$ cat src/rtl/dmr_pkg.sv
// Shared types and helpers for the MEM-stage data memory responder.
package dmr_pkg;

    typedef enum logic [1:0] {
        IDLE = 2'd0,
        RD   = 2'd1,
        WR   = 2'd2,
        DONE = 2'd3
    } dmr_state_e;

    localparam int WORD_BYTES = 4;

    // Number of beats needed to move one word when bpb bytes go per beat.
    function automatic int beatCount(input int bpb);
        return WORD_BYTES / bpb;
    endfunction

endpackage

$ cat src/rtl/mem_byte_bank.sv
// Byte-wide storage array with a BPB-byte big-endian window.
// The byte at addr lands in the most significant lane of the window, and
// addresses past the top of the array wrap back to zero.
module mem_byte_bank #(
    parameter int DEPTH = 256,
    parameter int BPB   = 1,
    parameter int AW    = $clog2(DEPTH)
) (
    input  logic                 Clk,
    input  logic                 Rst,
    input  logic                 wrEn,
    input  logic [AW-1:0]        addr,
    input  logic [8*BPB-1:0]     wrData,
    output logic [8*BPB-1:0]     rdData
);

    logic [7:0] mem [DEPTH];

    // Combinational read of BPB consecutive bytes, first byte in the top lane.
    always_comb begin
        rdData = '0;
        for (int i = 0; i < BPB; i++) begin
            rdData[8*(BPB-1-i) +: 8] = mem[addr + AW'(i)];
        end
    end

    // Byte writes for the current beat; reset wipes the whole array.
    always_ff @(posedge Clk or negedge Rst) begin
        if (!Rst) begin
            for (int k = 0; k < DEPTH; k++) begin
                mem[k] <= 8'h00;
            end
        end else if (wrEn) begin
            for (int i = 0; i < BPB; i++) begin
                mem[addr + AW'(i)] <= wrData[8*(BPB-1-i) +: 8];
            end
        end
    end

endmodule

$ cat src/rtl/data_mem_responder.sv
// MEM-stage data memory responder: serves word loads and stores from a byte
// array a few bytes per cycle and stalls the pipeline with memHAZ meanwhile.
// The first beat is moved on the same edge that accepts the request, so the
// stall lasts exactly NB cycles (request cycle included) before DONE.
module data_mem_responder
    import dmr_pkg::*;
#(
    parameter int DEPTH = 256,
    parameter int BPB   = 1
) (
    input  logic        Clk,
    input  logic        Rst,
    input  logic        memRead,
    input  logic        memWrite,
    input  logic [31:0] Address,
    input  logic [31:0] WriteData,
    output logic [31:0] ReadData,
    output logic        memHAZ,
    output logic        alignErr
);

    localparam int AW        = $clog2(DEPTH);
    localparam int NB        = beatCount(BPB);
    localparam int BEAT_BITS = 8 * BPB;

    dmr_state_e              state;
    logic [1:0]              beat;
    logic [AW-1:0]           latchedAddr;
    logic [31:0]             latchedData;
    logic [31:0]             asmReg;

    logic                    inIdle;
    logic                    request;
    logic                    aligned;
    logic                    acceptWr;
    logic                    acceptRd;
    logic                    bankWrEn;
    logic [1:0]              beatEff;
    logic [AW-1:0]           baseAddr;
    logic [AW-1:0]           bankAddr;
    logic [31:0]             wordSrc;
    logic [31:0]             wordShift;
    logic [BEAT_BITS-1:0]    bankWrData;
    logic [BEAT_BITS-1:0]    bankRdData;
    logic [31:0]             assembled;
    logic                    lastBeat;

    // Beat addressing and data steering; in IDLE the live bus drives beat 0.
    always_comb begin
        inIdle     = (state == IDLE);
        request    = memRead | memWrite;
        aligned    = (Address[1:0] == 2'b00);
        acceptWr   = inIdle & memWrite & aligned;
        acceptRd   = inIdle & ~memWrite & memRead & aligned;
        bankWrEn   = acceptWr | (state == WR);
        beatEff    = inIdle ? 2'd0 : beat;
        baseAddr   = inIdle ? Address[AW-1:0] : latchedAddr;
        bankAddr   = baseAddr + AW'(beatEff) * AW'(BPB);
        wordSrc    = inIdle ? WriteData : latchedData;
        wordShift  = wordSrc << (BEAT_BITS * int'(beatEff));
        bankWrData = wordShift[31 -: BEAT_BITS];
        assembled  = (inIdle ? 32'd0 : (asmReg << BEAT_BITS)) | 32'(bankRdData);
        lastBeat   = (int'(beatEff) == NB - 1);
    end

    // Stall while an access is in flight or an aligned request is being accepted.
    always_comb begin
        memHAZ = Rst & ((state == RD) | (state == WR) | (inIdle & request & aligned));
    end

    // Request acceptance, beat sequencing and load-word capture.
    always_ff @(posedge Clk or negedge Rst) begin
        if (!Rst) begin
            state       <= IDLE;
            beat        <= 2'd0;
            latchedAddr <= '0;
            latchedData <= 32'd0;
            asmReg      <= 32'd0;
            ReadData    <= 32'd0;
            alignErr    <= 1'b0;
        end else begin
            alignErr <= inIdle & request & ~aligned;
            case (state)
                IDLE: begin
                    if (acceptWr | acceptRd) begin
                        latchedAddr <= Address[AW-1:0];
                        if (acceptWr) begin
                            latchedData <= WriteData;
                        end else begin
                            asmReg <= assembled;
                        end
                        beat <= 2'd1;
                        if (lastBeat) begin
                            state <= DONE;
                            if (acceptRd) begin
                                ReadData <= assembled;
                            end
                        end else begin
                            state <= acceptWr ? WR : RD;
                        end
                    end
                end
                RD, WR: begin
                    if (state == RD) begin
                        asmReg <= assembled;
                    end
                    beat <= beat + 2'd1;
                    if (lastBeat) begin
                        state <= DONE;
                        if (state == RD) begin
                            ReadData <= assembled;
                        end
                    end
                end
                DONE: begin
                    state <= IDLE;
                    beat  <= 2'd0;
                end
                default: begin
                    state <= IDLE;
                end
            endcase
        end
    end

    mem_byte_bank #(
        .DEPTH (DEPTH),
        .BPB   (BPB),
        .AW    (AW)
    ) bank (
        .Clk    (Clk),
        .Rst    (Rst),
        .wrEn   (bankWrEn),
        .addr   (bankAddr),
        .wrData (bankWrData),
        .rdData (bankRdData)
    );

endmodule

$ cat config.mk
export PLATFORM = ihp-sg13g2
export DESIGN_NAME = data_mem_responder
export DESIGN_NICKNAME = d
export VERILOG_FILES = /design/src/rtl/dmr_pkg.sv /design/src/rtl/mem_byte_bank.sv /design/src/rtl/data_mem_responder.sv
export SDC_FILE = /design/constraint.sdc
export NUM_CORES = 2
export LEC_CHECK = 0
export BUFFER_PORTS_ARGS = -buffer_cell sg13g2_buf_2
export CAP_MARGIN = 10
export CELL_PAD_IN_SITES_DETAIL_PLACEMENT = 1
export CELL_PAD_IN_SITES_GLOBAL_PLACEMENT = 1
export CORE_MARGIN = 24
export CORE_UTILIZATION = 53
export CTS_BUF_LIST = sg13g2_buf_4 sg13g2_buf_8
export CTS_CLUSTER_DIAMETER = 200
export DETAILED_ROUTE_END_ITERATION = 7
export PLACE_DENSITY = 0.83
export SETUP_SLACK_MARGIN = 0.1
export SYNTH_ARGS = -nofsm -noshare
export SYNTH_HDL_FRONTEND = slang
export SYNTH_SLANG_ARGS = --single-unit
$ cat constraint.sdc
create_clock -name Clk -period 4.31 [get_ports Clk]
set_input_delay 0.862 -clock Clk [delete_from_list [all_inputs] [get_ports Clk]]
set_output_delay 0.862 -clock Clk [all_outputs]
set_load 0.02 [all_outputs]
Word-level counts from Yosys, hierarchy flattened
Index checks and enable logic that the tools add are counted.
{"block": "totals", "reg_bits": 2149, "input_bits": 68, "output_inout_bits": 34, "elab_cells": 332}
{"block": "classes", "addsub": 2, "n_lt_le_gt_ge": 2, "n_eq_ne": 10, "shift": 1, "muxes": 26, "n_bitwise": 18, "reduce_logical": 10}
{"op": "$bwmux 2048", "n": 1}
{"op": "$mux 32", "n": 7}
{"op": "$bmux 8 s8", "n": 1}
{"op": "$demux 8 s8", "n": 1}
{"op": "$pmux 32 s2", "n": 1}
{"op": "$mux 24", "n": 2}
{"op": "$pmux 24 s2", "n": 1}
{"op": "$mux 8", "n": 4}
{"op": "$or 32x8->32", "n": 1}
{"op": "$shl 32x5->32", "n": 1}
{"op": "$mux 2", "n": 6}
{"op": "$pmux 2 s3", "n": 2}
{"op": "$and 1x1->1", "n": 9}
{"op": "$ge 9x9->1 const B", "n": 1}
{"op": "$lt 9x1->1 const B", "n": 1}
{"op": "$not 8->9", "n": 1}
{"op": "$add 8x2->8", "n": 1}
{"op": "$ne 2x1->1 const B", "n": 3}
{"op": "$ne 2x2->1 const B", "n": 3}
{"op": "$reduce_and 6->1", "n": 1}
{"op": "$or 1x1->1", "n": 5}
{"op": "$eq 2x1->1 const B", "n": 2}
{"op": "$eq 2x2->1 const B", "n": 2}
{"op": "$logic_not 2->1", "n": 2}
{"op": "8 further kinds", "n": 10}

Longest topological paths before layout
{"block": "logic_depth", "ltp_word": 12, "ltp_mapped": 18, "ltp_nobuf": 10}

Cells and area by module
Synthesis repeated with hierarchy kept, for this count alone.
{"block": "unflattened", "cells_unflattened": 6422, "hier_area_um2": 184665.0}
{"module": "mem_byte_bank", "n_inst": 1, "cells_per_inst": 6097, "area_per_inst_um2": 176371.5, "seq_area_each_um2": 100329.1}
{"module": "data_mem_responder", "n_inst": 1, "cells_per_inst": 325, "area_per_inst_um2": 8293.5, "seq_area_each_um2": 4947.9}

Worst setup path after synthesis
No wires, ideal clock.
{"block": "synth_path", "path_kind": "input to register", "startpoint": "input Address[1]", "endpoint": "register ReadData[4]", "setup_time_ns": 0.122, "t_arrival_ns": 2.355, "t_required_ns": 4.188, "slack_ns": 1.833, "path_stages": 14, "path_buffers": 4, "cell_sequence": "or3_1 -> o21ai_1 -> buf_4 -> buf_16 -> buf_16 -> buf_16 -> mux2_1 -> a22oi_1 -> a21oi_1 -> or4_1 -> a22oi_1 -> nand4_1 -> or3_1 -> mux2_1"}
{"block": "synth_via", "elab_chain_len": 11, "word_cells_on_any_way": 20, "classes_between": "add/sub: 1; eq/ne: 2; mux: 10; bitwise: 5; reduce/logical: 2"}
{"element": "start: declaration", "line": "data_mem_responder.sv:15", "source": "input logic [31:0] Address,"}
{"element": "$mux 8", "line": "data_mem_responder.sv:57", "source": "baseAddr = inIdle ? Address[AW-1:0] : latchedAddr;"}
{"element": "$add 8x2->8", "line": "data_mem_responder.sv:58", "source": "bankAddr = baseAddr + AW'(beatEff) * AW'(BPB);"}
{"element": "$not 8->9 (not written as such)", "line": "mem_byte_bank.sv:23", "source": "rdData[8*(BPB-1-i) +: 8] = mem[addr + AW'(i)];"}
{"element": "$bmux 8 s8", "line": "mem_byte_bank.sv:23"}
{"element": "$mux 8 (not written as such) (2 in a row)", "line": "mem_byte_bank.sv:23"}
{"element": "$or 32x8->32", "line": "data_mem_responder.sv:62", "source": "assembled = (inIdle ? 32'd0 : (asmReg << BEAT_BITS)) | 32'(bankRdData);"}
{"element": "$mux 32", "line": "data_mem_responder.sv:95", "source": "if (acceptRd) begin"}
{"element": "$mux 32", "line": "data_mem_responder.sv:93", "source": "if (lastBeat) begin"}
{"element": "$mux 32", "line": "data_mem_responder.sv:85", "source": "if (acceptWr | acceptRd) begin"}
{"element": "$pmux 32 s2", "line": "data_mem_responder.sv:83", "source": "case (state)"}
{"element": "end signal: assignment", "line": "data_mem_responder.sv:96", "source": "ReadData <= assembled;"}
{"element": "end signal: assignment", "line": "data_mem_responder.sv:111", "source": "ReadData <= assembled;"}
{"element": "end: declaration", "line": "data_mem_responder.sv:17", "source": "output logic [31:0] ReadData,"}
Several ways; a longest one is shown, not always the timed one. The select of a mux whose other input is x is not followed.
A chain may end at the register's enable or synchronous reset.

Final worst setup path
{"block": "layout_path", "startpoint": "register state[1]", "endpoint": "register bank.mem[322] (netlist bit)"}
{"block": "layout_via", "elab_chain_len": 9, "word_cells_on_any_way": 17, "classes_between": "add/sub: 1; order compare: 2; eq/ne: 1; shift: 1; mux: 6; bitwise: 4; reduce/logical: 2"}
{"element": "start: declaration", "line": "data_mem_responder.sv:26", "source": "dmr_state_e state;"}
{"element": "start signal: assignment", "line": "data_mem_responder.sv:99", "source": "state <= acceptWr ? WR : RD;"}
{"element": "$logic_not 2->1", "line": "data_mem_responder.sv:50", "source": "inIdle = (state == IDLE);"}
{"element": "$mux 8 or $mux 2 (tied branches)", "line": "data_mem_responder.sv:57, data_mem_responder.sv:56"}
{"element": "$add 8x2->8", "line": "data_mem_responder.sv:58"}
{"element": "$not 8->9 (not written as such)", "line": "mem_byte_bank.sv:35", "source": "mem[addr + AW'(i)] <= wrData[8*(BPB-1-i) +: 8];"}
{"element": "$ge 9x9->1 (not written as such) or $lt 9x1->1 (tied branches)", "line": "mem_byte_bank.sv:35"}
{"element": "$logic_and 1x1->1 (not written as such)", "line": "mem_byte_bank.sv:35"}
{"element": "$mux 8 (not written as such)", "line": "mem_byte_bank.sv:35"}
{"element": "$demux 8 s8", "line": "mem_byte_bank.sv:35"}
{"element": "$bwmux 2048", "line": "mem_byte_bank.sv:35"}
{"element": "end signal: indexed assignment", "line": "mem_byte_bank.sv:35"}
{"element": "end: declaration", "line": "mem_byte_bank.sv:17", "source": "logic [7:0] mem [DEPTH];"}
Several ways; a longest one is shown, not always the timed one.

==> results.yml <==
drt:
  drt-total-wl_um: 444000
  firstDrtPassIters: 7
  antenna_left: 0
  wl_per_cell_um: 38.9
  drt-initial-drc-count: 5551
  dr_total_vias: 82500
  via_per_inst: 7.23
  drc_errors: 0
logic_synthesis:
  syn_area_per_cell_um2: 18.1
  yosys.area.top_type_share: 0.564
  synth_warnings: 1
  synth.area.top_cells: "dfrbpq_1 (56%), a21oi_1 (9.2%), nor2_1 (6.0%), mux2_1 (5.7%), nand2_1 (5.1%)"
  ys_seq_area_frac: 0.564
  yosys.area.top_type: "dfrbpq_1"
  synth_commonest_cells: "dfrbpq_1 (2149), a21oi_1 (1900), nor2_1 (1532)"
  synthMostInstantiatedCell: "dfrbpq_1"
  synth_area_um2: 187000
  synth_nets: 10400
  synthFlopType: "dfrbpq_1"
  synth-seq-cells: 2149
  ys_types: 34
  syn_inst: 10300
clock_network:
  cts_sinks: 2149
  cts_setup_buffers: 0
  htree_levels: 6
  insertion_delay_ns: 0.54
  cts_resized: 0
  clkSlewWorstSetupHoldPaths_ns: 0.03
  clk_path_buf_depth: 4
  holdBufCountCts: 0
  cts_buffers: 350
  cts_tree: "done"
  cts_root_buffer: "buf_8"
critical_path:
  cp-end-kind: "flip-flop"
  timing.rr.end: "bank.mem[322]$_DFFE_PN0P_"
  worstPathRequired_ns: 4.70
  critPathMaxStageDelay_ns: 0.88
  rrSetupSlack_ns: 0.63
  critPathLaunchType: "flip-flop"
  r2r.worst_path.cells: 12
  cp_cell_sequence: "nor2_1 -> buf_1 -> o21ai_1 -> buf_1 -> nand3b_1 -> or2_1 -> buf_1 -> nor2_1 -> buf_1 -> buf_1 -> nor2_1 -> a21oi_1"
  crit_fanout: 8
  critPathMostFrequentCell: "buf_1"
  crit_slowest_cell: "o21ai_1"
  critical_path_arrival_ns: 4.08
  worstSetupPathType: "flip-flop to flip-flop"
  rr_startpoint: "state[1]$_DFFE_PN0P_"
die:
  rows: 156
  die_y_um: 641
  coreArea_um2: 350000
  ios: 102
  die_w_um: 641
  taps: 0
  die-area_um2: 411000
  initial_core_util: 0.533
placement:
  dp_cells: 11000
  gp_congestion: 0.514
  place_hpwl_um: 336000
  port_buffers: 77
  place_area_um2: 186000
global_routing:
  grt_util_all_layers: 0.135
  gr-total-overflow: 0
  grt_max_degree: 17
  grt_use_metal3: 0.213
  metal2_usage: 0.326
  antenna_found_initial: 2
  grt_first_pass_wirelength_um: 662000
  grt.busiest_layer: "Metal2"
  grt_pass1_vias: 83900
  use_metal4: 0.00772
min_path:
  min-delay-path-class: "flip-flop to flip-flop"
  min-delay-start: "bank.mem[310]$_DFFE_PN0P_"
  holdPathStages: 2
  min_to: "bank.mem[310]$_DFFE_PN0P_"
cells_and_area:
  drive_gt1_frac: 0.0591
  final_area_um2: 195000
  area_growth_pct: 4.50
  final_cells: 11400
  nets: 11400
  final_core_util: 0.557
sta:
  rsz0062_at_grt: "no"
  fin_worst_skew_ns: 0.0262
  drv_fanout: 1
  fin_crit_ns: 3.68
  tightest_slew_ns: 1.48
  slew_headroom: 0.410
  setup_viol: 0
  fin_crit_sh: 0.855
  hold_viol_final: 0
  max_freq_mhz: 271
  setup_tns_ns: 0
  finalMaxSlewViolations: 0
power_and_ir_drop:
  finalPower_mw: 71.5
  power_density_nw_per_um2: 367
  vdd.ir_drop.worst_v: 0.00737
  leakagePower_nw: 9640
job:
  cap_violations: 0
outcome:
  outcome: "finished, violations left"
  violations: "max-fanout violations"
==> power breakdown <==
part	total, mW	switching (mW)	internal (mW)
sequential	37.2	2.02	35.1
clock	12.0	5.28	6.67
combinational	22.4	15.1	7.30
total	71.5	22.4	49.1
==> area by class of cell <==
class	instances	area, um^2
inverters	23	125
flip-flops and latches	2149	105000
multi-input cells	6932	65200
repair buffers	1924	15200
clock buffers	390	9200
fillers	22100	155000
diodes	1	5.44
==> flip-flops by register name (all words and copies together) (netlist names) <==
signal       cells
latchedData     32
alignErr         1
bank.mem      2048
beat             2
latchedAddr      8
state            2
asmReg          24
ReadData        32
==> worst max-delay path by stage <==
stage	start	end	slack, ns	depth (start not counted)
final	state[1]$_DFFE_PN0P_	bank.mem[322]$_DFFE_PN0P_	0.63	12
after global routing	state[1]$_DFFE_PN0P_	bank.mem[291]$_DFFE_PN0P_	0.34	11
after CTS	state[1]$_DFFE_PN0P_	bank.mem[291]$_DFFE_PN0P_	0.62	11
after detailed placement	Address[1]	bank.mem[1401]$_DFFE_PN0P_	0.31	13
after global placement	Address[1]	bank.mem[1407]$_DFFE_PN0P_	0.34	13
after floorplan	Address[1]	ReadData[4]$_DFFE_PN0P_	1.83	14
==> metal layers <==
metal   wire length [um]  share of wire
Metal2            223000           0.50
Metal3            197000           0.44
Metal4             21600          0.049
Metal5              2380         0.0054
==> critical path, delay by kind of cell (launching register included) <==
family | cells | cell delay (ns)
AO/OA/AOI/OAI | 2 | 0.96
AND/OR/NAND/NOR | 5 | 1.20
buffers and inverters | 5 | 1.17
flip-flops | 1 | 0.23
==> layout by cell type, fill, tap and decap left out, types with 27 or more instances in the layout <==
| master | netlist | final |
|---|---|---|
| a21oi_1 | 1900 | 1900 |
| a22oi_1 | 578 | 578 |
| and2_1 | 44 | 44 |
| buf_1 | 263 | 1645 |
| buf_2 | 209 | 215 |
| buf_4 | 561 | 27 |
| buf_8 | 142 | 426 |
| dfrbpq_1 | 2149 | 2149 |
| mux2_1 | 591 | 591 |
| nand2_1 | 1317 | 1317 |
| nor2_1 | 1532 | 1532 |
| o21ai_1 | 728 | 728 |
| or4_1 | 126 | 126 |
==> logic make-up after synthesis <==
group           count (synthesis)  share of synthesized area
xor+xnor                        7                   0.000545
buf+inv                      1213                     0.0863
simple gates                 3113                      0.128
compound gates               3213                      0.162
mux                           599                     0.0591
flops                        2149                      0.564
==> through the flow <==
stage / hold WS [ns] / worst slack, ns
floorplan: 0.262 / 1.83
global placement: 0.270 / 0.339
detailed placement: 0.275 / 0.309
CTS: 0.285 / 0.621
global route: 0.295 / 0.337
finish: 0.284 / 0.626
No activity file was read; power rests on OpenSTA's default activity.
